Note: the PDK is modified. The flow below ran on ASAP7 with modified .lib files, in which the cells' delays, pin capacitances and power were randomly rescaled. The results are therefore not those of the original ASAP7. The other PDK files (.lef, .gds, wire RC) are unchanged.

File: config.mk
export PLATFORM = asap7
export DESIGN_NAME = fff_lock_controller_flat
export DESIGN_NICKNAME = d
export VERILOG_FILES = /design/src/rtl/fff_lock_controller_if.sv /design/src/rtl/fff_lock_controller.sv /design/src/flat_wrapper.sv
export SDC_FILE = /design/constraint.sdc
export NUM_CORES = 1
export LEC_CHECK = 0
export BC_NLDM_LIB_FILES = /design/modified/asap7sc7p5t_AO_RVT_FF_nldm_211120.lib /design/modified/asap7sc7p5t_INVBUF_RVT_FF_nldm_220122.lib /design/modified/asap7sc7p5t_OA_RVT_FF_nldm_211120.lib /design/modified/asap7sc7p5t_SIMPLE_RVT_FF_nldm_211120.lib /design/modified/asap7sc7p5t_SEQ_RVT_FF_nldm_220123.lib
export BUFFER_PORTS_ARGS = -buffer_cell BUFx2_ASAP7_75t_R
export CAP_MARGIN = 20
export CELL_PAD_IN_SITES_DETAIL_PLACEMENT = 1
export CELL_PAD_IN_SITES_GLOBAL_PLACEMENT = 2
export CORE_ASPECT_RATIO = 0.8
export CORE_UTILIZATION = 30
export CORNER = BC
export DETAILED_ROUTE_END_ITERATION = 10
export GPL_TIMING_DRIVEN = 1
export HOLD_SLACK_MARGIN = 3.0
export PLACE_DENSITY = 0.76
export SLEW_MARGIN = 20
export SYNTH_ARGS = -nofsm -noshare
export SYNTH_HDL_FRONTEND = slang
export SYNTH_SLANG_ARGS = --single-unit
File: constraint.sdc
# times in ps, capacitances in fF
create_clock -name clk -period 420 [get_ports clk]
set_input_delay 42 -clock clk [delete_from_list [all_inputs] [get_ports clk]]
set_output_delay 42 -clock clk [all_outputs]
set_load 2 [all_outputs]
File: src/rtl/fff_lock_controller_if.sv
`timescale 1ns/1ps
// Host/encoder-facing signal bundle for the fastest-finger-first round controller.
// The master side (host + priority encoder) drives start/clear/code_in; the
// slave side (fff_lock_controller) drives the round status outputs.
interface fff_lock_controller_if #(
  parameter int unsigned CODE_W = 4,
  parameter int unsigned CNT_W  = 16
);
  logic              start;
  logic              clear;
  logic [CODE_W-1:0] code_in;
  logic [1:0]        state;
  logic [CODE_W-1:0] winner;
  logic              winner_valid;
  logic              buzzer;
  logic              foul;
  logic [CODE_W-1:0] foul_id;
  logic              timeout;
  logic [CNT_W-1:0]  time_left;

  modport master (
    output start, clear, code_in,
    input  state, winner, winner_valid, buzzer, foul, foul_id, timeout, time_left
  );

  modport slave (
    input  start, clear, code_in,
    output state, winner, winner_valid, buzzer, foul, foul_id, timeout, time_left
  );
endinterface

File: src/rtl/fff_lock_controller.sv
`timescale 1ns/1ps
// Round controller and first-press latch for the fastest-finger-first game.
// A glitch filter qualifies encoder codes (STABLE_CYC identical valid samples),
// the FSM arms on start, locks the first accepted code as winner, reports early
// presses as fouls, and runs the winner's answer timer.
module fff_lock_controller #(
  parameter int unsigned       N_PLAYERS  = 10,
  parameter int unsigned       CODE_W     = 4,
  parameter logic [CODE_W-1:0] NONE_CODE  = 4'hF,
  parameter int unsigned       STABLE_CYC = 2,
  parameter int unsigned       ANSWER_CYC = 1000,
  parameter int unsigned       CNT_W      = 16
) (
  input  logic                 clk,
  input  logic                 rst,
  fff_lock_controller_if.slave bus
);

  localparam int unsigned       STB_W  = $clog2(STABLE_CYC + 1);
  localparam logic [STB_W-1:0]  STB    = STB_W'(STABLE_CYC);
  localparam logic [CODE_W:0]   NPLAY  = (CODE_W + 1)'(N_PLAYERS);
  localparam logic [CNT_W-1:0]  ANS_M1 = CNT_W'(ANSWER_CYC - 1);

  typedef enum logic [1:0] {
    S_IDLE    = 2'd0,
    S_ARMED   = 2'd1,
    S_LOCKED  = 2'd2,
    S_EXPIRED = 2'd3
  } state_t;

  state_t            r_state;
  logic [CODE_W-1:0] r_cand;
  logic [STB_W-1:0]  r_cnt;
  logic [CODE_W-1:0] r_winner;
  logic [CODE_W-1:0] r_foul_id;
  logic [CNT_W-1:0]  r_time_left;
  logic              r_winner_valid;
  logic              r_buzzer;
  logic              r_foul;
  logic              r_timeout;

  logic              w_valid;
  logic              w_same;
  logic [STB_W-1:0]  w_cnt_nxt;
  logic [CODE_W-1:0] w_cand_nxt;
  logic              w_accept;

  // Glitch filter next-state: count identical valid samples, saturating at
  // STABLE_CYC; accept fires only on the edge the count first reaches it.
  always_comb begin
    w_valid    = ({1'b0, bus.code_in} < NPLAY);
    w_same     = w_valid && (bus.code_in == r_cand);
    w_cnt_nxt  = '0;
    w_cand_nxt = r_cand;
    if (w_same) begin
      w_cnt_nxt = (r_cnt == STB) ? STB : r_cnt + STB_W'(1);
    end else begin
      w_cand_nxt = bus.code_in;
      w_cnt_nxt  = w_valid ? STB_W'(1) : '0;
    end
    w_accept = (w_cnt_nxt == STB) && (r_cnt != STB);
  end

  // Round FSM with filter state and all registered outputs; clear overrides everything.
  always_ff @(posedge clk or posedge rst) begin
    if (rst) begin
      r_state        <= S_IDLE;
      r_cand         <= NONE_CODE;
      r_cnt          <= '0;
      r_winner       <= NONE_CODE;
      r_foul_id      <= NONE_CODE;
      r_time_left    <= '0;
      r_winner_valid <= 1'b0;
      r_buzzer       <= 1'b0;
      r_foul         <= 1'b0;
      r_timeout      <= 1'b0;
    end else begin
      r_buzzer <= 1'b0;
      r_foul   <= 1'b0;
      r_cand   <= w_cand_nxt;
      r_cnt    <= w_cnt_nxt;
      if (bus.clear) begin
        r_state        <= S_IDLE;
        r_cand         <= NONE_CODE;
        r_cnt          <= '0;
        r_winner       <= NONE_CODE;
        r_foul_id      <= NONE_CODE;
        r_time_left    <= '0;
        r_winner_valid <= 1'b0;
        r_timeout      <= 1'b0;
      end else begin
        unique case (r_state)
          S_IDLE: begin
            if (bus.start) begin
              // Zeroing the filter means a button already held is re-qualified from scratch.
              r_state <= S_ARMED;
              r_cand  <= NONE_CODE;
              r_cnt   <= '0;
            end else if (w_accept) begin
              r_foul    <= 1'b1;
              r_foul_id <= w_cand_nxt;
            end
          end
          S_ARMED: begin
            if (w_accept) begin
              r_state        <= S_LOCKED;
              r_winner       <= w_cand_nxt;
              r_buzzer       <= 1'b1;
              r_time_left    <= ANS_M1;
              r_winner_valid <= 1'b1;
            end
          end
          S_LOCKED: begin
            if (r_time_left == '0) begin
              r_state   <= S_EXPIRED;
              r_timeout <= 1'b1;
            end else begin
              r_time_left <= r_time_left - CNT_W'(1);
            end
          end
          S_EXPIRED: begin
            r_state <= S_EXPIRED;
          end
          default: r_state <= S_IDLE;
        endcase
      end
    end
  end

  assign bus.state        = r_state;
  assign bus.winner       = r_winner;
  assign bus.winner_valid = r_winner_valid;
  assign bus.buzzer       = r_buzzer;
  assign bus.foul         = r_foul;
  assign bus.foul_id      = r_foul_id;
  assign bus.timeout      = r_timeout;
  assign bus.time_left    = r_time_left;

endmodule

File: src/flat_wrapper.sv
// flat-port wrapper written by rule: the top's interface ports become plain ports
module fff_lock_controller_flat 
#(
  parameter int unsigned       N_PLAYERS  = 10,
  parameter int unsigned       CODE_W     = 4,
  parameter logic [CODE_W-1:0] NONE_CODE  = 4'hF,
  parameter int unsigned       STABLE_CYC = 2,
  parameter int unsigned       ANSWER_CYC = 1000,
  parameter int unsigned       CNT_W      = 16
)
  (clk, rst, bus_start, bus_clear, bus_code_in, bus_state, bus_winner, bus_winner_valid, bus_buzzer, bus_foul, bus_foul_id, bus_timeout, bus_time_left);
  fff_lock_controller_if #(.CODE_W(CODE_W), .CNT_W(CNT_W)) bus_i ();
  input  logic clk;
  input  logic rst;
  input wire logic [$bits(bus_i.start)-1:0] bus_start;
  input wire logic [$bits(bus_i.clear)-1:0] bus_clear;
  input wire logic [$bits(bus_i.code_in)-1:0] bus_code_in;
  output wire logic [$bits(bus_i.state)-1:0] bus_state;
  output wire logic [$bits(bus_i.winner)-1:0] bus_winner;
  output wire logic [$bits(bus_i.winner_valid)-1:0] bus_winner_valid;
  output wire logic [$bits(bus_i.buzzer)-1:0] bus_buzzer;
  output wire logic [$bits(bus_i.foul)-1:0] bus_foul;
  output wire logic [$bits(bus_i.foul_id)-1:0] bus_foul_id;
  output wire logic [$bits(bus_i.timeout)-1:0] bus_timeout;
  output wire logic [$bits(bus_i.time_left)-1:0] bus_time_left;
  assign bus_i.start = bus_start;
  assign bus_i.clear = bus_clear;
  assign bus_i.code_in = bus_code_in;
  assign bus_state = bus_i.state;
  assign bus_winner = bus_i.winner;
  assign bus_winner_valid = bus_i.winner_valid;
  assign bus_buzzer = bus_i.buzzer;
  assign bus_foul = bus_i.foul;
  assign bus_foul_id = bus_i.foul_id;
  assign bus_timeout = bus_i.timeout;
  assign bus_time_left = bus_i.time_left;
  fff_lock_controller #(.N_PLAYERS(N_PLAYERS), .CODE_W(CODE_W), .NONE_CODE(NONE_CODE), .STABLE_CYC(STABLE_CYC), .ANSWER_CYC(ANSWER_CYC), .CNT_W(CNT_W)) u_core (.clk(clk), .rst(rst), .bus(bus_i));
endmodule
File: asap7_excerpts/config.mk
# From asap7/config.mk (excerpt)
# A value set with ?= is a default, which the design's own settings replace.
export DONT_USE_CELLS          = *x1p*_ASAP7* *xp*_ASAP7*
export DONT_USE_CELLS          += SDF* ICG*
export MIN_ROUTING_LAYER       ?= M2
export MIN_CLK_ROUTING_LAYER   ?= M4
export MAX_ROUTING_LAYER       ?= M7
File: asap7_excerpts/tech.lef
# From asap7/lef/asap7_tech_1x_201209.lef (excerpt)
LAYER M2
  TYPE ROUTING ;
  DIRECTION HORIZONTAL ;
  WIDTH 0.018 ;
  PITCH 0.045 0.036 ;
END M2
LAYER M3
  TYPE ROUTING ;
  DIRECTION VERTICAL ;
  PITCH 0.036 ;
  WIDTH 0.018 ;
END M3
LAYER M4
  TYPE ROUTING ;
  DIRECTION HORIZONTAL ;
  PITCH 0.048 ;
  WIDTH 0.024 ;
END M4
LAYER M5
  TYPE ROUTING ;
  DIRECTION VERTICAL ;
  PITCH 0.048 ;
  WIDTH 0.024 ;
END M5
LAYER M6
  TYPE ROUTING ;
  DIRECTION HORIZONTAL ;
  PITCH 0.064 ;
  WIDTH 0.032 ;
END M6
LAYER M7
  TYPE ROUTING ;
  DIRECTION VERTICAL ;
  PITCH 0.064 ;
  WIDTH 0.032 ;
  TYPE ROUTING ;
  DIRECTION VERTICAL ;
END M7
# From asap7/lef/asap7sc7p5t_28_R_1x_220121a.lef (excerpt)
SITE asap7sc7p5t
  CLASS CORE ;
  SIZE 0.054 BY 0.270 ;
END asap7sc7p5t
File: asap7_excerpts/setRC.tcl
# From asap7/setRC.tcl (excerpt)
# Resistance in kohm and capacitance in fF, per um of wire. Final timing uses extracted values instead.
set_layer_rc -layer M2 -resistance 4.62311E-02 -capacitance 1.84542E-01
set_layer_rc -layer M3 -resistance 3.63251E-02 -capacitance 1.53955E-01
set_layer_rc -layer M4 -resistance 2.03083E-02 -capacitance 1.89434E-01
set_layer_rc -layer M5 -resistance 1.93005E-02 -capacitance 1.71593E-01
set_layer_rc -layer M6 -resistance 1.18619E-02 -capacitance 1.76146E-01
set_layer_rc -layer M7 -resistance 1.25311E-02 -capacitance 1.47030E-01
set_wire_rc -signal -resistance 3.23151E-02 -capacitance 1.73323E-01
set_wire_rc -clock -resistance 5.13971E-02 -capacitance 1.44549E-01
File: asap7_excerpts/modified/cells.lib
/* modified .lib (not the original values) */
/* Excerpt of the modified library that the flow read. Cells: for some kinds of gate, the type with
   the most instances after synthesis (run 1). Some cells of the worst setup path after layout (run
   1) are included. Delay tables are given for some arcs of that path, cut to the rows and columns
   near its slews and loads. Of an arc's conditions, only those that set its delay on the path are
   kept. Further tables are examples, with their first few index points only. All files have the
   units and conditions of the first. Other cells, attributes and tables are omitted. */
/* /design/modified/asap7sc7p5t_AO_RVT_FF_nldm_211120.lib (modified) */
library (asap7sc7p5t_AO_RVT_FF_nldm_211120) {
  delay_model : table_lookup;
  capacitive_load_unit (1,ff);
  leakage_power_unit : "1pW";
  time_unit : "1ps";
  voltage_unit : "1V";
  nom_voltage : 0.77;
  lu_table_template (delay_template_7x7_x1) {
    variable_1 : input_net_transition;
    variable_2 : total_output_net_capacitance;
  }
  cell (AO21x2_ASAP7_75t_R) {
    area : 0.10206;
    pin (Y) {
      direction : output;
      function : "(A1 * A2) + (B)";
      timing () {
        related_pin : "A2";
        timing_sense : positive_unate;
        timing_type : combinational;
        cell_rise (delay_template_7x7_x1) {
          index_1 ("5, 10, 20, 40");
          index_2 ("2.88, 5.76, 11.52");
          values ( \
            "23.0611, 28.7654, 39.1607", \
            "24.9809, 30.7173, 41.1364", \
            "28.4245, 34.1347, 44.5357", \
            "33.4076, 39.2404, 49.6938" \
          );
        }
      }
    }
    pin (A1) {
      direction : input;
      capacitance : 0.495708;
    }
    pin (A2) {
      direction : input;
      capacitance : 0.508446;
    }
    pin (B) {
      direction : input;
      capacitance : 0.508649;
    }
  }
  cell (AO221x2_ASAP7_75t_R) {
    area : 0.16038;
    pin (Y) {
      direction : output;
      function : "(A1 * A2) + (B1 * B2) + (C)";
      timing () {
        related_pin : "A2";
        timing_sense : positive_unate;
        timing_type : combinational;
        when : "(A1 * !B1 * !B2 * !C)";
        cell_rise (delay_template_7x7_x1) {
          index_1 ("40, 80, 160");
          index_2 ("1.44, 2.88, 5.76");
          values ( \
            "39.6001, 43.4289, 49.7064", \
            "47.2255, 51.1594, 57.5799", \
            "57.907, 62.0647, 68.6639" \
          );
        }
      }
    }
    pin (A1) {
      direction : input;
      capacitance : 0.419155;
    }
    pin (A2) {
      direction : input;
      capacitance : 0.391543;
    }
    pin (B1) {
      direction : input;
      capacitance : 0.456503;
    }
    pin (B2) {
      direction : input;
      capacitance : 0.429705;
    }
    pin (C) {
      direction : input;
      capacitance : 0.427198;
    }
  }
  cell (AO22x2_ASAP7_75t_R) {
    area : 0.1458;
    pin (Y) {
      direction : output;
      function : "(A1 * A2) + (B1 * B2)";
      timing () {
        related_pin : "B2";
        timing_sense : positive_unate;
        timing_type : combinational;
        when : "(!A1 * A2 * B1)";
        cell_rise (delay_template_7x7_x1) {
          index_1 ("20, 40");
          index_2 ("2.88, 5.76, 11.52");
          values ( \
            "29.7153, 35.5816, 46.1163", \
            "34.9935, 40.9858, 51.676" \
          );
        }
      }
    }
    pin (A1) {
      direction : input;
      capacitance : 0.458163;
    }
    pin (A2) {
      direction : input;
      capacitance : 0.497954;
    }
    pin (B1) {
      direction : input;
      capacitance : 0.487505;
    }
    pin (B2) {
      direction : input;
      capacitance : 0.519013;
    }
  }
  cell (AOI211x1_ASAP7_75t_R) {
    area : 0.17496;
    leakage_power () {
      value : 40.5141;
    }
    pin (Y) {
      direction : output;
      function : "(!A1 * !B * !C) + (!A2 * !B * !C)";
    }
    pin (A1) {
      direction : input;
      capacitance : 0.732616;
    }
    pin (A2) {
      direction : input;
      capacitance : 0.7976;
    }
    pin (B) {
      direction : input;
      capacitance : 0.780058;
    }
    pin (C) {
      direction : input;
      capacitance : 0.847744;
    }
  }
}
/* /design/modified/asap7sc7p5t_INVBUF_RVT_FF_nldm_220122.lib (modified) */
library (asap7sc7p5t_INVBUF_RVT_FF_nldm_211120) {
  lu_table_template (delay_template_7x7_x1) {
    variable_1 : input_net_transition;
    variable_2 : total_output_net_capacitance;
  }
  power_lut_template (power_template_7x7_x1) {
    variable_1 : input_transition_time;
    variable_2 : total_output_net_capacitance;
  }
  cell (BUFx2_ASAP7_75t_R) {
    area : 0.0729;
    leakage_power () {
      value : 49.5778;
    }
    pin (Y) {
      direction : output;
      function : "A";
      timing () {
        related_pin : "A";
        timing_sense : positive_unate;
        timing_type : combinational;
        cell_rise (delay_template_7x7_x1) {
          index_1 ("5, 10, 20");
          index_2 ("1.44, 2.88, 5.76");
          values ( \
            "17.1962, 20.2954, 25.7908", \
            "19.2625, 22.3537, 27.8526", \
            "22.9243, 25.9963, 31.4812" \
          );
        }
      }
    }
    pin (A) {
      direction : input;
      capacitance : 0.530879;
    }
  }
  cell (INVx1_ASAP7_75t_R) {
    area : 0.04374;
    leakage_power () {
      value : 21.8529;
    }
    pin (Y) {
      direction : output;
      function : "!A";
      timing () {
        related_pin : "A";
        timing_sense : negative_unate;
        timing_type : combinational;
        cell_rise (delay_template_7x7_x1) {
          index_1 ("5, 10, 20");
          index_2 ("0.72, 1.44");
          values ( \
            "4.83918, 6.67921", \
            "6.21629, 8.24607", \
            "8.16516, 10.8613" \
          );
        }
      }
      internal_power () {
        related_pin : "A";
        rise_power (power_template_7x7_x1) {
          index_1 ("5, 10");
          index_2 ("0.72, 1.44");
          values ( \
            "0.170164, 0.175253", \
            "0.163839, 0.166902" \
          );
        }
      }
    }
    pin (A) {
      direction : input;
      capacitance : 0.546973;
    }
  }
}
/* /design/modified/asap7sc7p5t_OA_RVT_FF_nldm_211120.lib (modified) */
library (asap7sc7p5t_OA_RVT_FF_nldm_211120) {
  lu_table_template (delay_template_7x7_x1) {
    variable_1 : input_net_transition;
    variable_2 : total_output_net_capacitance;
  }
  cell (OA21x2_ASAP7_75t_R) {
    area : 0.10206;
    leakage_power () {
      value : 69.8519;
    }
    pin (Y) {
      direction : output;
      function : "(A1 * B) + (A2 * B)";
      timing () {
        related_pin : "A1";
        timing_sense : positive_unate;
        timing_type : combinational;
        cell_rise (delay_template_7x7_x1) {
          index_1 ("5, 10, 20");
          index_2 ("1.44, 2.88, 5.76");
          values ( \
            "17.8315, 20.7166, 25.6586", \
            "19.4977, 22.3835, 27.3216", \
            "22.6922, 25.5483, 30.4763" \
          );
        }
      }
    }
    pin (A1) {
      direction : input;
      capacitance : 0.624541;
    }
    pin (A2) {
      direction : input;
      capacitance : 0.654975;
    }
    pin (B) {
      direction : input;
      capacitance : 0.642684;
    }
  }
}
/* /design/modified/asap7sc7p5t_SIMPLE_RVT_FF_nldm_211120.lib (modified) */
library (asap7sc7p5t_SIMPLE_RVT_FF_nldm_250407) {
  lu_table_template (delay_template_7x7) {
    variable_1 : input_net_transition;
    variable_2 : total_output_net_capacitance;
  }
  power_lut_template (power_template_7x7) {
    variable_1 : input_transition_time;
    variable_2 : total_output_net_capacitance;
  }
  cell (AND2x4_ASAP7_75t_R) {
    area : 0.1458;
    pin (Y) {
      direction : output;
      function : "(A * B)";
      timing () {
        related_pin : "A";
        timing_sense : positive_unate;
        timing_type : combinational;
        cell_rise (delay_template_7x7) {
          index_1 ("40, 80, 160");
          index_2 ("2.88, 5.76, 11.52");
          values ( \
            "27.5462, 31.2108, 37.5202", \
            "32.1882, 35.9536, 42.352", \
            "37.472, 41.4837, 48.0739" \
          );
        }
      }
    }
    pin (A) {
      direction : input;
      capacitance : 1.20727;
    }
    pin (B) {
      direction : input;
      capacitance : 1.16341;
    }
  }
  cell (AND3x1_ASAP7_75t_R) {
    area : 0.08748;
    cell_leakage_power : 67.0616;
    leakage_power () {
      value : 67.0616;
    }
    pin (Y) {
      direction : output;
      function : "(A * B * C)";
      internal_power () {
        related_pin : "C";
        rise_power (power_template_7x7) {
          index_1 ("5, 10");
          index_2 ("0.72, 1.44");
          values ( \
            "0.525081, 0.539341", \
            "0.509598, 0.523704" \
          );
        }
      }
    }
    pin (A) {
      direction : input;
      capacitance : 0.699055;
    }
    pin (B) {
      direction : input;
      capacitance : 0.655318;
    }
    pin (C) {
      direction : input;
      capacitance : 0.690596;
    }
  }
  cell (AND4x1_ASAP7_75t_R) {
    area : 0.10206;
    pin (Y) {
      direction : output;
      function : "(A * B * C * D)";
      timing () {
        related_pin : "A";
        timing_sense : positive_unate;
        timing_type : combinational;
        cell_rise (delay_template_7x7) {
          index_1 ("10, 20, 40");
          index_2 ("5.76, 11.52");
          values ( \
            "51.9203, 74.1349", \
            "55.598, 77.8145", \
            "61.4863, 83.7981" \
          );
        }
      }
    }
    pin (A) {
      direction : input;
      capacitance : 0.703621;
    }
    pin (B) {
      direction : input;
      capacitance : 0.656829;
    }
    pin (C) {
      direction : input;
      capacitance : 0.654959;
    }
    pin (D) {
      direction : input;
      capacitance : 0.67416;
    }
  }
  cell (NAND2x1_ASAP7_75t_R) {
    area : 0.08748;
    cell_leakage_power : 62.0694;
    leakage_power () {
      value : 62.0694;
    }
    pin (Y) {
      direction : output;
      function : "(!A) + (!B)";
      timing () {
        related_pin : "A";
        timing_sense : negative_unate;
        timing_type : combinational;
        cell_rise (delay_template_7x7) {
          index_1 ("5, 10");
          index_2 ("0.72, 1.44, 2.88");
          values ( \
            "6.51415, 8.19605, 11.4654", \
            "7.89094, 9.58289, 12.8745" \
          );
        }
      }
    }
    pin (A) {
      direction : input;
      capacitance : 1.14372;
    }
    pin (B) {
      direction : input;
      capacitance : 1.14538;
    }
  }
  cell (NOR2x1_ASAP7_75t_R) {
    area : 0.08748;
    cell_leakage_power : 34.8634;
    leakage_power () {
      value : 34.8634;
    }
    pin (Y) {
      direction : output;
      function : "(!A * !B)";
      timing () {
        related_pin : "A";
        timing_sense : negative_unate;
        timing_type : combinational;
        cell_rise (delay_template_7x7) {
          index_1 ("5, 10, 20");
          index_2 ("0.72, 1.44");
          values ( \
            "9.40427, 12.0226", \
            "11.0935, 13.7954", \
            "13.2697, 16.4911" \
          );
        }
      }
    }
    pin (A) {
      direction : input;
      capacitance : 1.08944;
    }
    pin (B) {
      direction : input;
      capacitance : 1.10419;
    }
  }
  cell (OR3x1_ASAP7_75t_R) {
    area : 0.08748;
    cell_leakage_power : 46.5963;
    leakage_power () {
      value : 46.5963;
    }
    pin (Y) {
      direction : output;
      function : "(A) + (B) + (C)";
      timing () {
        related_pin : "A";
        timing_sense : positive_unate;
        timing_type : combinational;
        cell_rise (delay_template_7x7) {
          index_1 ("5, 10");
          index_2 ("0.72, 1.44");
          values ( \
            "12.4819, 15.0826", \
            "14.2403, 16.8443" \
          );
        }
      }
    }
    pin (A) {
      direction : input;
      capacitance : 0.464123;
    }
    pin (B) {
      direction : input;
      capacitance : 0.435363;
    }
    pin (C) {
      direction : input;
      capacitance : 0.45885;
    }
  }
  cell (TIEHIx1_ASAP7_75t_R) {
    area : 0.04374;
    cell_leakage_power : 0.925385;
    leakage_power () {
      value : 0.925385;
    }
    pin (H) {
      direction : output;
      function : "1";
    }
  }
  cell (XNOR2x2_ASAP7_75t_R) {
    area : 0.16038;
    cell_leakage_power : 131.21;
    leakage_power () {
      value : 131.21;
    }
    pin (Y) {
      direction : output;
      function : "(A * B) + (!A * !B)";
      timing () {
        related_pin : "A";
        timing_sense : non_unate;
        timing_type : combinational;
        cell_rise (delay_template_7x7) {
          index_1 ("5, 10, 20");
          index_2 ("1.44, 2.88");
          values ( \
            "19.0765, 21.1625", \
            "20.1394, 22.2304", \
            "21.9999, 24.0882" \
          );
        }
      }
    }
    pin (A) {
      direction : input;
      capacitance : 0.919904;
    }
    pin (B) {
      direction : input;
      capacitance : 0.862189;
    }
  }
}
/* /design/modified/asap7sc7p5t_SEQ_RVT_FF_nldm_220123.lib (modified) */
library (asap7sc7p5t_SEQ_RVT_FF_nldm_220123) {
  lu_table_template (delay_template_7x7) {
    variable_1 : input_net_transition;
    variable_2 : total_output_net_capacitance;
  }
  power_lut_template (passive_power_template_7x1) {
    variable_1 : input_transition_time;
  }
  cell (DFFASRHQNx1_ASAP7_75t_R) {
    area : 0.37908;
    leakage_power () {
      value : 141.097;
    }
    pin (QN) {
      direction : output;
      function : "IQN";
      timing () {
        related_pin : "CLK";
        timing_sense : non_unate;
        timing_type : rising_edge;
        cell_rise (delay_template_7x7) {
          index_1 ("10, 20");
          index_2 ("2.88, 5.76");
          values ( \
            "44.9634, 54.0588", \
            "47.5086, 56.6069" \
          );
        }
      }
    }
    pin (CLK) {
      direction : input;
      capacitance : 0.357238;
      internal_power () {
        when : "(!D * !RESETN * !SETN * !QN)";
        rise_power (passive_power_template_7x1) {
          index_1 ("5, 10");
          values ( \
            "0.52851, 0.520863" \
          );
        }
      }
    }
    pin (D) {
      direction : input;
      capacitance : 0.442635;
    }
    pin (RESETN) {
      direction : input;
      capacitance : 0.570065;
    }
    pin (SETN) {
      direction : input;
      capacitance : 0.826767;
    }
    ff (IQN,IQNN) {
      clear : "!SETN";
      clocked_on : "CLK";
      next_state : "!D";
      preset : "!RESETN";
    }
  }
}
(results with the modified .lib)
## After elaboration in Yosys (flattened, before gate mapping)

Cells that the tools add are included.

| storage, ports and cells | value |
|---|---|
| bits in registers | 36 |
| bits of input ports | 8 |
| output and inout port bits | 30 |
| word-level logic and storage cells | 77 |

| operators by class | value |
|---|---|
| add/subtract/negate cells | 2 |
| $lt $le $gt $ge | 1 |
| eq/ne operators | 12 |
| multiplexer cells | 37 |
| reductions and logical operators | 15 |

Operators with widths:

| kind | number |
|---|---|
| 16-bit 2-to-1 mux | 3 |
| 4-bit 2-to-1 mux | 10 |
| 16-bit one-hot mux with 2 select lines | 1 |
| 2-bit 2-to-1 mux | 9 |
| 16-bit zero test | 1 |
| 16-bit by 1-bit subtractor with 16-bit output (second input constant) | 1 |
| 1-bit 2-to-1 mux | 13 |
| 2-bit nonzero test | 5 |
| 3-bit AND reduction | 3 |
| 2-bit equality test (second input constant) | 4 |
| 2-bit one-hot mux with 4 select lines | 1 |
| 3-bit by 2-bit inequality test with 1-bit output (second input constant) | 2 |
| 3-bit inequality test (second input constant) | 2 |
| 4-bit equality test | 1 |
| 4-bit less-than comparator (second input constant) | 1 |
| 2-bit AND reduction | 2 |
| 3-bit nonzero test | 1 |
| 2-bit by 1-bit adder with 2-bit output (second input constant) | 1 |
| 2-bit by 1-bit equality test with 1-bit output (second input constant) | 1 |
| 1-bit logical AND | 2 |
| 2-bit zero test | 1 |
| 2-bit by 1-bit inequality test with 1-bit output (second input constant) | 1 |
| 2-bit inequality test (second input constant) | 1 |

## Logic depth before layout (Yosys ltp)

Gate-level depths: netlist (run 1).

| depth | value |
|---|---|
| depth after elaboration | 9 |
| gate-level depth with buffers | 8 |
| mapped depth without buffers | 5 |

## Least setup slack after synthesis (run 1)

No wires, ideal clock.

| timing | value |
|---|---|
| kind | register to register |
| start | reg u_core.r_time_left[4] (netlist: u_core.bus.time_left[4]) |
| end | reg u_core.r_time_left[11] (netlist: u_core.bus.time_left[11]) |
| library setup time | 13.7 ps |
| data arrival time | 249.8 ps |
| data required time | 406.3 ps |
| setup slack | 156.4 ps |
| cell stages (with the launch flop) | 9 |
| path buffers | 3 |
| clock period less this slack | 263.6 ps |
| path through | DFFASRHQNx1 > BUFx6f > AND4x2 > AND2x4 > AO21x2 > AO22x2 > BUFx6f > AO221x1 > BUFx3 |

| on the way | value |
|---|---|
| longest elaborated chain between the ends | 4 |
| elaborated cells between the ends (all ways) | 7 |
| those cells by class | add/sub: 1; eq/ne: 1; mux: 3; reduce/logical: 2 |

Ends and longest elaborated chain:

| item | RTL line | source |
|---|---|---|
| start: declaration | fff_lock_controller.sv:36 | `logic [CNT_W-1:0] r_time_left;` |
| start signal: assignment | fff_lock_controller.sv:118 | `r_time_left <= r_time_left - CNT_W'(1);` |
| 16-bit by 1-bit subtractor with 16-bit output | fff_lock_controller.sv:118 |  |
| 16-bit 2-to-1 mux | fff_lock_controller.sv:114 | `if (r_time_left == '0) begin` |
| 16-bit one-hot mux with 2 select lines | fff_lock_controller.sv:92 | `unique case (r_state)` |
| 16-bit 2-to-1 mux | fff_lock_controller.sv:82 | `if (bus.clear) begin` |

Several ways; a longest one is shown, not always the timed one. The select of a mux whose other input is x is not followed.
A chain may end at the register's enable or synchronous reset.

## Worst setup path after layout (run 1)

| timing | value |
|---|---|
| start | reg u_core.r_time_left[0] (netlist: u_core.bus.time_left[0]) |
| end | reg u_core.r_time_left[3] (netlist: u_core.bus.time_left[3]) |

Same word-level chain as after synthesis.

## The excerpt's cells in the synthesized netlist (run 1)

Cells by type:

| library cell | number | area of all instances (µm²) |
|---|---|---|
| INVx1 | 37 | 1.618 |
| DFFASRHQNx1 | 36 | 13.647 |
| AND3x1 | 18 | 1.575 |
| OR3x1 | 17 | 1.487 |
| BUFx2 | 10 | 0.729 |
| AOI211x1 | 8 | 1.400 |
| NAND2x1 | 8 | 0.700 |
| AND4x1 | 7 | 0.714 |
| NOR2x1 | 6 | 0.525 |
| OA21x2 | 5 | 0.510 |
| AO221x2 | 4 | 0.642 |
| XNOR2x2 | 4 | 0.642 |
| AND2x4 | 1 | 0.146 |
| AO22x2 | 1 | 0.146 |
| AO21x2 | 1 | 0.102 |
| TIEHIx1 | 1 | 0.044 |
| types not in the excerpt (20) | 61 | 6.780 |
| all cells | 225 | 31.405 |

## Worst setup path after layout (run 1), arc by arc

Loads are pin plus wire capacitance. Wire resistance can move a delay away from a plain table lookup.

| launch | value |
|---|---|
| kind | register to register |
| clock arrival at the launching flip-flop | 53.3 ps |

Arcs:

| library cell | timing arc | edge in and out | wire delay to the input (ps) | input slew (ps) | load (fF) | cell delay (ps) |
|---|---|---|---|---|---|---|
| DFFASRHQNx1 | CLK -> QN | rise -> rise | 0.0 | 17.4 | 5.21 | 54.1 |
| AND4x1 | A -> Y | rise -> rise | 0.3 | 39.4 | 10.85 | 79.5 |
| AND2x4 | A -> Y | rise -> rise | 3.0 | 104.7 | 2.27 | 33.0 |
| AO21x2 | A2 -> Y | rise -> rise | 0.2 | 13.1 | 3.96 | 28.1 |
| AO22x2 | B2 -> Y | rise -> rise | 0.2 | 21.3 | 10.31 | 43.5 |
| AO221x2 | A2 -> Y | rise -> rise | 0.5 | 48.4 | 0.61 | 39.0 |

| end of the path | value |
|---|---|
| data arrival time | 334.6 ps |
| data required time | 462.8 ps |
| setup slack | 128.1 ps |

(results with the modified .lib)
==> insert_results.sql, run 1 <==
INSERT INTO impl_metrics (metric_group, metric, value, unit) VALUES
('yosys', 'synth_area_leader_cell', 'DFFASRHQNx1_ASAP7_75t_R', ''),
('setup_path', 'worst-setup-path-type', 'reg2reg', ''),
('floorplan', 'die_area', '150', 'µm²'),
('finish', 'total_area_of_multi_input_combinational_cells', '14.2', 'µm²'),
('yosys', 'yosysWarnings', '1', ''),
('grt', 'grt_max_degree', '37', ''),
('clocking', 'numCtsBuffers', '5', ''),
('min_path', 'timing.hold.worst_endpoint', 'u_core.r_cand[0]$_DFF_PP1_', ''),
('finish', 'syn_to_final_growth', '16.4', '%'),
('finish', 'drive_above_1_share', '0.295', ''),
('yosys', 'synth_area', '31.4', 'µm²'),
('timing', 'worst_hold_slack', '17.2', 'ps'),
('timing', 'max-slew-margin-rel', '0.417', ''),
('detailed_routing', 'drt-wirelength-per-cell', '1.89', 'µm'),
('min_path', 'hold_path.startpoint', 'bus_code_in[0]', ''),
('grt', 'global_route.usage.total', '0.0556', ''),
('min_path', 'worst_hold_path.num_cells', '2', ''),
('clocking', 'worst_setup_hold_path_clk_slew', '18', 'ps'),
('yosys', 'synth.yosys.seq_area_share', '0.435', ''),
('timing', 'rsz0062_at_grt', 'no', ''),
('power_and_ir_drop', 'power.density', '8880', 'mW/mm²'),
('detailed_routing', 'drtPass1Iterations', '3', ''),
('setup_path', 'critical_path.slowest_cell', 'AND4x1_ASAP7_75t_R', ''),
('clocking', 'clock-sinks', '36', ''),
('floorplan', 'top_level_ports', '38', ''),
('yosys', 'netlist_top_cells_area', 'DFFASRHQNx1_ASAP7_75t_R, INVx1_ASAP7_75t_R, AND3x1_ASAP7_75t_R, OR3x1_ASAP7_75t_R, AOI211x1_ASAP7_75t_R', ''),
('min_path', 'holdCritPathClass', 'in2reg', ''),
('timing', 'final-setup-viol-count', '0', ''),
('floorplan', 'floorplan.initialDensity', '0.309', ''),
('outcome', 'run_status', 'completed', ''),
('finish', 'ant_diodes', '0', ''),
('placement', 'gp_routability_congestion', '0.535', ''),
('setup_path', 'timing.reg2reg.setup_slack', '128', 'ps'),
('timing', 'period_share', '0.695', ''),
('detailed_routing', 'route.vias.total', '2251', ''),
('yosys', 'netlist_instances', '225', ''),
('setup_path', 'crit_path_max_incr_delay', '80', 'ps'),
('finish', 'sequential_cell_area', '13.6', 'µm²'),
('power_and_ir_drop', 'finalPower', '324', 'µW'),
('finish', 'fillCellCount', '627', ''),
('timing', 'finalSetupTns', '0', 'ps'),
('yosys', 'post_synth_num_cell_types', '36', ''),
('placement', 'portBuffers', '37', ''),
('clocking', 'clock_tree.root_cell', 'BUFx4_ASAP7_75t_R', ''),
('clocking', 'cts.htree.levels', '2', ''),
('timing', 'highest_achievable_clock_rate', '3430', 'MHz'),
('clocking', 'cts.path.max_buffers', '2', ''),
('placement', 'dpl.hpwl', '480', 'µm'),
('clocking', 'post_cts.repair.setup_buffers', '0', ''),
('timing', 'timing.final.max_slew_violations', '0', ''),
('grt', 'grt_overflow', '0', ''),
('detailed_routing', 'route.antenna.remaining_nets', '0', ''),
('setup_path', 'timing.reg2reg.worst_path_depth', '5', ''),
('yosys', 'synth_top_area_share', '0.435', ''),
('floorplan', 'core_area', '102', 'µm²'),
('detailed_routing', 'detail_route.wirelength', '663', 'µm'),
('timing', 'hold_violations', '0', ''),
('setup_path', 'cp.arrival', '335', 'ps'),
('yosys', 'synth_area_per_cell', '0.140', 'µm²'),
('setup_path', 'timing.rr.end', 'u_core.bus.time_left[3]$_DFFE_PP0P_', ''),
('grt', 'global_route_wire_length_before_repair', '1040', 'µm'),
('yosys', 'synthMostInstantiatedCell', 'INVx1_ASAP7_75t_R', ''),
('detailed_routing', 'detailedRoute.firstIterationViolations', '87', ''),
('timing', 'finalClockSkew', '2.81', 'ps'),
('floorplan', 'placement_rows', '33', ''),
('setup_path', 'critical_path.startpoint_type', 'flip-flop', ''),
('power_and_ir_drop', 'worst_ir_drop_vdd', '1.77', 'mV'),
('setup_path', 'timing.critical_path.cells', 'AND4x1 > AND2x4 > AO21x2 > AO22x2 > AO221x2', ''),
('floorplan', 'die_x', '13.4', 'µm'),
('timing', 'slew_at_the_pin_closest_to_its_max_slew_limit', '187', 'ps'),
('setup_path', 'rr_startpoint', 'u_core.bus.time_left[0]$_DFFE_PP0P_', '');
==> metal layers <==
layer  up-vias  global-route usage  wire length, µm
M1         847                   -                -
M2        1291               0.129              295
M3          83               0.102              307
M4          30              0.0206               29
M5           0              0.0212               31
M6           0                   0                0
M7           -                   0                0
==> logic make-up after synthesis <==
group / Yosys count / share of synthesized area
XOR/XNOR: 5 / 0.0255
buffers and inverters: 58 / 0.111
AND/OR/NAND/NOR: 78 / 0.230
AO/OA/AOI/OAI: 47 / 0.198
flip-flops: 36 / 0.435
other: 1 / 0.00139
==> critical path: cells and delay by family, from the launching register on <==
family	cells	cell delay (ps)
simple gates	2	112
compound gates	3	111
flops	1	54
==> through the flow <==
step	worst slack, ps	cell area, µm²	instances
after floorplan	156	32.9	260
after global placement	138	35.8	344
after detailed placement	132	35.8	344
after CTS	131	36.6	351
after global routing	122	36.6	351
final	128	36.6	351
==> report_power, final <==
part / switching [µW] / leakage, µW / total, µW / internal (µW)
clock: 33.5 / 0.000328 / 93.5 / 60.0
combinational: 33.5 / 0.0102 / 62.7 / 29.2
sequential: 9.49 / 0.00302 / 168 / 159
total: 76.5 / 0.0136 / 324 / 248
==> area by class of cell <==
class                      count  share of cell area
tap                           66              0.0527
tie                           36              0.0431
clock buffer                   7              0.0203
timing repair buffer          37              0.0738
multi-input combinational    130               0.389
sequential                    36               0.373
inverter                      39              0.0475
==> placed cells by master (no fill, tap or decap), types with 2 or more instances in the layout <==
| cell type | instances |
|---|---|
| INVx1_ASAP7_75t_R | 37 |
| BUFx2_ASAP7_75t_R | 37 |
| DFFASRHQNx1_ASAP7_75t_R | 36 |
| TIEHIx1_ASAP7_75t_R | 36 |
| AND3x1_ASAP7_75t_R | 18 |
| OR3x1_ASAP7_75t_R | 17 |
| NAND2x1_ASAP7_75t_R | 8 |
| AOI211x1_ASAP7_75t_R | 8 |
| AND2x2_ASAP7_75t_R | 8 |
| AO21x1_ASAP7_75t_R | 8 |
| AND4x1_ASAP7_75t_R | 7 |
| NOR2x1_ASAP7_75t_R | 6 |
| OA21x2_ASAP7_75t_R | 5 |
| AO221x1_ASAP7_75t_R | 5 |
| OR2x2_ASAP7_75t_R | 5 |
| AOI21x1_ASAP7_75t_R | 5 |
| BUFx4_ASAP7_75t_R | 5 |
| XNOR2x2_ASAP7_75t_R | 4 |
| AO221x2_ASAP7_75t_R | 4 |
| AND4x2_ASAP7_75t_R | 3 |
| OA211x2_ASAP7_75t_R | 3 |
| OR4x1_ASAP7_75t_R | 2 |
| INVx2_ASAP7_75t_R | 2 |
| AO32x1_ASAP7_75t_R | 2 |
| OAI21x1_ASAP7_75t_R | 2 |
| BUFx5_ASAP7_75t_R | 2 |
==> sequential cells by signal, indices dropped and copies added (netlist names) <==
signal and count:
u_core.bus.winner_valid 1, u_core.bus.timeout 1, u_core.bus.winner 4, u_core.r_cand 4, u_core.bus.state 2, u_core.bus.buzzer 1, u_core.bus.time_left 16, u_core.bus.foul_id 4
u_core.r_cnt 2, u_core.bus.foul 1
==> worst max path at each step <==
| stage | depth (start not counted) | end | from |
|---|---|---|---|
| 3_5_place_dp | 5 | u_core.bus.time_left[4]$_DFFE_PP0P_ | u_core.bus.time_left[0]$_DFFE_PP0P_ |
| 5_1_grt | 5 | u_core.bus.time_left[14]$_DFFE_PP0P_ | u_core.bus.time_left[0]$_DFFE_PP0P_ |
| 4_1_cts | 5 | u_core.bus.time_left[3]$_DFFE_PP0P_ | u_core.bus.time_left[0]$_DFFE_PP0P_ |
| 2_1_floorplan | 8 | u_core.bus.time_left[11]$_DFFE_PP0P_ | u_core.bus.time_left[4]$_DFFE_PP0P_ |
| 6_report | 5 | u_core.bus.time_left[3]$_DFFE_PP0P_ | u_core.bus.time_left[0]$_DFFE_PP0P_ |
| 3_3_place_gp | 5 | u_core.bus.time_left[14]$_DFFE_PP0P_ | u_core.bus.time_left[0]$_DFFE_PP0P_ |
Note: power is estimated with default switching activity, not from simulation.
==> inputs of run 2 (changes only) <==
--- a/config.mk
+++ b/config.mk
@@ -16,7 +16,7 @@
 export DETAILED_ROUTE_END_ITERATION = 10
 export GPL_TIMING_DRIVEN = 1
 export HOLD_SLACK_MARGIN = 3.0
-export PLACE_DENSITY = 0.76
+export PLACE_DENSITY = 0.79
 export SLEW_MARGIN = 20
 export SYNTH_ARGS = -nofsm -noshare
 export SYNTH_HDL_FRONTEND = slang
==> constraint.sdc (replaced) <==
# times in ps, capacitances in fF
create_clock -name clk -period 260 [get_ports clk]
set_input_delay 26 -clock clk [delete_from_list [all_inputs] [get_ports clk]]
set_output_delay 26 -clock clk [all_outputs]
set_load 2 [all_outputs]
(results with the modified .lib)
==> insert_results.sql, run 2 (synthesis results as in run 1) <==
INSERT INTO impl_metrics (metric_group, metric, value, unit) VALUES
('timing', 'final-setup-viol-count', '0', ''),
('setup_path', 'timing.critical_path.to_type', 'flip-flop', ''),
('setup_path', 'critical_path.startpoint_type', 'flip-flop', ''),
('power_and_ir_drop', 'power.density', '13700', 'mW/mm²'),
('placement', 'dpl.hpwl', '512', 'µm'),
('finish', 'layout_common_cells', 'BUFx2_ASAP7_75t_R, INVx1_ASAP7_75t_R, DFFASRHQNx1_ASAP7_75t_R, TIEHIx1_ASAP7_75t_R, AND3x1_ASAP7_75t_R', ''),
('clocking', 'worst_setup_hold_path_clk_slew', '20', 'ps'),
('finish', 'ant_diodes', '0', ''),
('finish', 'final_design_area_no_fill', '37.8', 'µm²'),
('grt', 'global_route_wire_length_before_repair', '1100', 'µm'),
('timing', 'worst_hold_slack', '4.40', 'ps'),
('setup_path', 'rr_startpoint', 'u_core.bus.time_left[1]$_DFFE_PP0P_', ''),
('setup_path', 'crit_path_max_incr_delay', '50', 'ps'),
('timing', 'finalClockSkew', '2.66', 'ps'),
('clocking', 'cts.htree.levels', '2', ''),
('floorplan', 'floorplan.initialDensity', '0.309', ''),
('timing', 'hold_violations', '0', ''),
('floorplan', 'core_area', '102', 'µm²'),
('detailed_routing', 'detail_route.drc_violations', '0', ''),
('clocking', 'cts_tree', 'built', ''),
('floorplan', 'top_level_ports', '38', ''),
('timing', 'slew_at_the_pin_closest_to_its_max_slew_limit', '140', 'ps'),
('grt', 'grt_pass1_vias', '2230', ''),
('setup_path', 'cp.arrival', '290', 'ps'),
('power_and_ir_drop', 'total_leakage_power', '0.0144', 'µW'),
('detailed_routing', 'route.antenna.remaining_nets', '0', ''),
('clocking', 'cts.path.max_buffers', '2', ''),
('grt', 'global_route.usage.total', '0.0576', ''),
('clocking', 'clock_tree.root_cell', 'BUFx4_ASAP7_75t_R', ''),
('setup_path', 'critical_path.slowest_cell', 'DFFASRHQNx1_ASAP7_75t_R', ''),
('detailed_routing', 'drt-wirelength-per-cell', '1.85', 'µm'),
('detailed_routing', 'dr_wl_m3', '312', 'µm'),
('detailed_routing', 'drtPass1Iterations', '4', ''),
('placement', 'placedInstanceArea', '36.9', 'µm²'),
('power_and_ir_drop', 'worst_ir_drop_vdd', '2.29', 'mV'),
('setup_path', 'timing.critical_path.cells', 'AND4x1 > BUFx3 > AND4x2 > AND4x1 > AO221x2', ''),
('clocking', 'clock-sinks', '36', ''),
('floorplan', 'placement_rows', '33', ''),
('timing', 'finalSetupTns', '0', 'ps'),
('detailed_routing', 'route.vias.total', '2321', ''),
('clocking', 'clk_latency', '56', 'ps'),
('timing', 'highest_achievable_clock_rate', '4060', 'MHz'),
('clocking', 'post_cts.repair.setup_buffers', '0', ''),
('setup_path', 'critPathMaxFanout', '10', ''),
('finish', 'drive_above_1_share', '0.332', ''),
('detailed_routing', 'detail_route.wirelength', '679', 'µm'),
('placement', 'gp_routability_congestion', '0.528', ''),
('timing', 'period_minus_slack', '246', 'ps'),
('finish', 'final_nets', '308', ''),
('clocking', 'numCtsBuffers', '5', ''),
('finish', 'final_core_util', '0.372', ''),
('timing', 'period_share', '0.947', ''),
('detailed_routing', 'wirelength_m2', '295', 'µm'),
('setup_path', 'crit_top_cell', 'AND4x1_ASAP7_75t_R', ''),
('floorplan', 'dieHeight', '11.2', 'µm'),
('grt', 'grt_max_degree', '27', ''),
('setup_path', 'critical_path.startpoint', 'u_core.bus.time_left[1]$_DFFE_PP0P_', ''),
('outcome', 'run_status', 'completed', ''),
('timing', 'rsz0062_at_grt', 'no', ''),
('floorplan', 'die_x', '13.4', 'µm'),
('placement', 'portBuffers', '37', ''),
('flow_run', 'timing.max_cap.violations', '0', ''),
('detailed_routing', 'via_per_inst', '6.32', ''),
('grt', 'grt_overflow', '0', ''),
('setup_path', 'worst-setup-path-type', 'reg2reg', ''),
('setup_path', 'worst_ep_required_time', '304', 'ps'),
('timing', 'max-slew-margin-rel', '0.564', ''),
('floorplan', 'die_area', '150', 'µm²'),
('finish', 'largest_register_ff_count', '16', ''),
('timing', 'timing.final.max_slew_violations', '0', ''),
('finish', 'layout_commonest_cell', 'BUFx2_ASAP7_75t_R', ''),
('finish', 'syn_to_final_growth', '20.4', '%'),
('detailed_routing', 'routed-wl-m4', '43', 'µm'),
('detailed_routing', 'detailedRoute.firstIterationViolations', '74', ''),
('min_path', 'holdCritPathClass', 'in2async', ''),
('power_and_ir_drop', 'finalPower', '518', 'µW');
## run 2: cell count changes in the layout (fill, tap and decap cells not counted)
cell / delta
INVx4_ASAP7_75t_R: +1
BUFx3_ASAP7_75t_R: +13
BUFx5_ASAP7_75t_R: -2
BUFx2_ASAP7_75t_R: +2
INVx2_ASAP7_75t_R: +2
## run 2: power by group
group	switching, µW	internal (µW)
Sequential	10.6	256
Combinational	60.5	58.2
Clock	61.9	70.4
## run 2: worst paths after layout
| check | end | slack (ps) | cells past startpoint |
|---|---|---|---|
| setup / recovery | u_core.bus.time_left[14]$_DFFE_PP0P_ | 14 | 5 |
| hold / removal | u_core.bus.time_left[1]$_DFFE_PP0P_ | 4 | 2 |
| setup reg to reg | u_core.bus.time_left[14]$_DFFE_PP0P_ | 14 | 5 |
| hold reg to reg | u_core.bus.time_left[7]$_DFFE_PP0P_ | 43 | 1 |
| max in group asynchronous | u_core.bus.time_left[4]$_DFFE_PP0P_ | 183 | 3 |
| min in group clk | u_core.r_cnt[0]$_DFF_PP0_ | 4 | 3 |
## run 2: final cells by class
type	instances	area [µm²]
Tie cell	36	1.57
Clock inverter	3	0.204
Sequential cell	36	13.6
Fill cell	620	63.7
Inverter	39	1.74
Tap cell	66	1.92
Timing Repair Buffer	52	3.98
Multi-Input combinational cell	130	14.2
Clock buffer	5	0.510
## run 2: critical path, delay by kind of cell (launching register included)
family | cells | cell delay [ps]
flip-flops | 1 | 50
buffers and inverters | 1 | 33
AND/OR/NAND/NOR | 3 | 123
AO/OA/AOI/OAI | 1 | 28
## run 2: repair_timing
action	4_1_cts	5_1_grt
resized for setup	0	0
endpoints found under the hold margin	3	0
hold buffers	2	0
endpoints found under the setup margin	0	0
## run 2: metal layers
metal	global-route usage	part of all wire
M7	0	0
M6	0	0
M5	0.0193	0.041
M4	0.0139	0.063
M3	0.107	0.46
M2	0.141	0.43
## run 2: per-stage QoR
step	instances	worst slack, ps
6_report	367	13.7
5_1_grt	367	4.24
4_1_cts	367	13.7
3_5_place_dp	357	10.9
3_3_place_gp	357	13.3
2_1_floorplan	260	0.823
==> inputs of run 3 (changes only) <==
--- a/config.mk
+++ b/config.mk
@@ -13,10 +13,12 @@
 export CORE_ASPECT_RATIO = 0.8
 export CORE_UTILIZATION = 30
 export CORNER = BC
+export CTS_BUF_LIST = BUFx4_ASAP7_75t_R
 export DETAILED_ROUTE_END_ITERATION = 10
 export GPL_TIMING_DRIVEN = 1
 export HOLD_SLACK_MARGIN = 3.0
-export PLACE_DENSITY = 0.79
+export PLACE_DENSITY = 0.76
+export SETUP_SLACK_MARGIN = 40.0
 export SLEW_MARGIN = 20
 export SYNTH_ARGS = -nofsm -noshare
 export SYNTH_HDL_FRONTEND = slang
==> constraint.sdc (replaced) <==
# times in ps, capacitances in fF
create_clock -name clk -period 275 [get_ports clk]
set_input_delay 27.5 -clock clk [delete_from_list [all_inputs] [get_ports clk]]
set_output_delay 27.5 -clock clk [all_outputs]
set_load 2 [all_outputs]
(results with the modified .lib)
==> insert_results.sql, run 3 (synthesis results as in run 1) <==
INSERT INTO impl_metrics (metric_group, metric, value, unit) VALUES
('outcome', 'run_status', 'completed', ''),
('finish', 'final_cells', '371', ''),
('detailed_routing', 'detail_route.drc_violations', '0', ''),
('finish', 'total_area_of_multi_input_combinational_cells', '14.4', 'µm²'),
('floorplan', 'top_level_ports', '38', ''),
('min_path', 'worst_hold_path.num_cells', '2', ''),
('clocking', 'cts.htree.levels', '2', ''),
('placement', 'gp_routability_congestion', '0.555', ''),
('clocking', 'cts.path.max_buffers', '2', ''),
('setup_path', 'timing.reg2reg.setup_slack', '42', 'ps'),
('clocking', 'clock_tree.root_cell', 'BUFx4_ASAP7_75t_R', ''),
('grt', 'global_route.usage.total', '0.0584', ''),
('finish', 'layout_commonest_cell', 'BUFx2_ASAP7_75t_R', ''),
('flow_run', 'timing.max_cap.violations', '0', ''),
('floorplan', 'die_area', '150', 'µm²'),
('timing', 'rsz0062_at_grt', 'yes', ''),
('power_and_ir_drop', 'total_leakage_power', '0.0148', 'µW'),
('finish', 'final_nets', '312', ''),
('grt', 'global_route_wire_length_before_repair', '1110', 'µm'),
('setup_path', 'critical_path.startpoint_type', 'flip-flop', ''),
('timing', 'period_minus_slack', '233', 'ps'),
('placement', 'portBuffers', '37', ''),
('timing', 'period_share', '0.846', ''),
('floorplan', 'die_x', '13.4', 'µm'),
('floorplan', 'placement_rows', '33', ''),
('detailed_routing', 'drt-wirelength-per-cell', '1.85', 'µm'),
('finish', 'fillCellCount', '644', ''),
('setup_path', 'critPathMaxFanout', '4', ''),
('finish', 'final_design_area_no_fill', '38.4', 'µm²'),
('detailed_routing', 'dr_wl_m3', '318', 'µm'),
('grt', 'grt_max_degree', '25', ''),
('finish', 'syn_to_final_growth', '22.4', '%'),
('timing', 'worst_hold_slack', '4.91', 'ps'),
('finish', 'layout_common_cells', 'BUFx2_ASAP7_75t_R, INVx1_ASAP7_75t_R, DFFASRHQNx1_ASAP7_75t_R, TIEHIx1_ASAP7_75t_R, OR3x1_ASAP7_75t_R', ''),
('grt', 'grt_overflow', '0', ''),
('floorplan', 'core_area', '102', 'µm²'),
('timing', 'timing.final.max_slew_violations', '0', ''),
('clocking', 'worst_setup_hold_path_clk_slew', '20', 'ps'),
('detailed_routing', 'drtPass1Iterations', '4', ''),
('floorplan', 'floorplan.initialDensity', '0.309', ''),
('placement', 'dpl.hpwl', '493', 'µm'),
('timing', 'highest_achievable_clock_rate', '4300', 'MHz'),
('detailed_routing', 'route.antenna.remaining_nets', '0', ''),
('setup_path', 'worst_ep_required_time', '317', 'ps'),
('setup_path', 'timing.critical_path.to_type', 'flip-flop', ''),
('clocking', 'clock-sinks', '36', ''),
('timing', 'max-slew-margin-rel', '0.591', ''),
('finish', 'drive_above_1_share', '0.354', ''),
('detailed_routing', 'wirelength_m2', '302', 'µm'),
('setup_path', 'worst-setup-path-type', 'reg2reg', ''),
('timing', 'hold_violations', '0', ''),
('finish', 'ant_diodes', '0', ''),
('detailed_routing', 'routed-wl-m4', '43', 'µm'),
('grt', 'grt_pass1_vias', '2219', ''),
('timing', 'slew_at_the_pin_closest_to_its_max_slew_limit', '131', 'ps'),
('finish', 'largest_register_ff_count', '16', ''),
('clocking', 'clk_latency', '55', 'ps'),
('finish', 'sequential_cell_area', '13.6', 'µm²'),
('power_and_ir_drop', 'worst_ir_drop_vdd', '2.95', 'mV'),
('power_and_ir_drop', 'power.density', '13300', 'mW/mm²'),
('min_path', 'holdCritPathClass', 'in2reg', ''),
('detailed_routing', 'via_per_inst', '6.28', ''),
('detailed_routing', 'detail_route.wirelength', '688', 'µm'),
('floorplan', 'dieHeight', '11.2', 'µm'),
('timing', 'finalClockSkew', '3.09', 'ps'),
('detailed_routing', 'route.vias.total', '2330', ''),
('clocking', 'cts_tree', 'built', ''),
('timing', 'finalSetupTns', '0', 'ps'),
('clocking', 'numCtsBuffers', '5', ''),
('power_and_ir_drop', 'finalPower', '509', 'µW'),
('setup_path', 'timing.reg2reg.worst_path_depth', '5', ''),
('placement', 'placed_instances', '350', ''),
('timing', 'final-setup-viol-count', '0', ''),
('detailed_routing', 'detailedRoute.firstIterationViolations', '58', ''),
('placement', 'placedInstanceArea', '36.3', 'µm²'),
('setup_path', 'cp.arrival', '275', 'ps');
-- run 3: cell count changes in the layout (fill, tap and decap cells not counted), sizes merged --
cell / change
INV: -1
BUF: +4
AO22: +1
-- run 3: what timing repair did --
item                                    4_1_cts  5_1_grt
hold buffers                                  1        0
gates resized for setup                       4        2
pin swaps                                     3        7
endpoints found under the setup margin       11        8
setup buffers                                 6        5
cloned                                        1        0
endpoints found under the hold margin         1        0
-- run 3: critical path, stage by stage, from the launching register on --
cell and delay [ps]:
DFFASRHQNx1_ASAP7_75t_R 48, AND4x2_ASAP7_75t_R 47, BUFx6f_ASAP7_75t_R 22, AND4x2_ASAP7_75t_R 41, AND4x1_ASAP7_75t_R 32, AO221x2_ASAP7_75t_R 28
-- run 3: metal layers --
layer,GRT usage,vias to the layer above,part of all wire
M6,0,0,0
M7,0,-,0
M4,0.0161,31,0.063
M1,-,889,-
M3,0.111,117,0.46
M2,0.141,1293,0.44
M5,0.0170,0,0.033
-- run 3: where the power goes --
part           total [µW]  internal, µW  leakage (µW)  switching [µW]
logic                 123          64.5        0.0115            58.6
registers             253           242       0.00302            10.7
clock network         134          76.9      0.000315            56.6
-- run 3: path summary, 6_finish.rpt --
check	start	endpoint
hold reg to reg	u_core.bus.time_left[7]$_DFFE_PP0P_	u_core.bus.time_left[7]$_DFFE_PP0P_
max in group asynchronous	rst	u_core.bus.time_left[15]$_DFFE_PP0P_
setup / recovery	u_core.bus.time_left[5]$_DFFE_PP0P_	u_core.bus.time_left[14]$_DFFE_PP0P_
hold / removal	bus_code_in[1]	u_core.r_cand[1]$_DFF_PP1_
min in group asynchronous	rst	u_core.bus.foul$_DFF_PP0_
setup reg to reg	u_core.bus.time_left[5]$_DFFE_PP0P_	u_core.bus.time_left[14]$_DFFE_PP0P_
-- run 3: final cells by class --
type                            instances  share of cell area
Clock buffer                            6              0.0159
Clock inverter                          2             0.00341
Inverter                               39              0.0451
Multi-Input combinational cell        131               0.376
Sequential cell                        36               0.355
Tap cell                               66              0.0501
Tie cell                               36              0.0410
Timing Repair Buffer                   55               0.114
-- run 3: per-stage QoR --
step / util / worst slack (ps)
2_1_floorplan: - / 16.7
3_3_place_gp: 0.358 / 19.7
5_1_grt: 0.379 / 38.4
3_5_place_dp: 0.358 / 15.8
4_1_cts: 0.374 / 37.6
6_report: 0.379 / 42.2
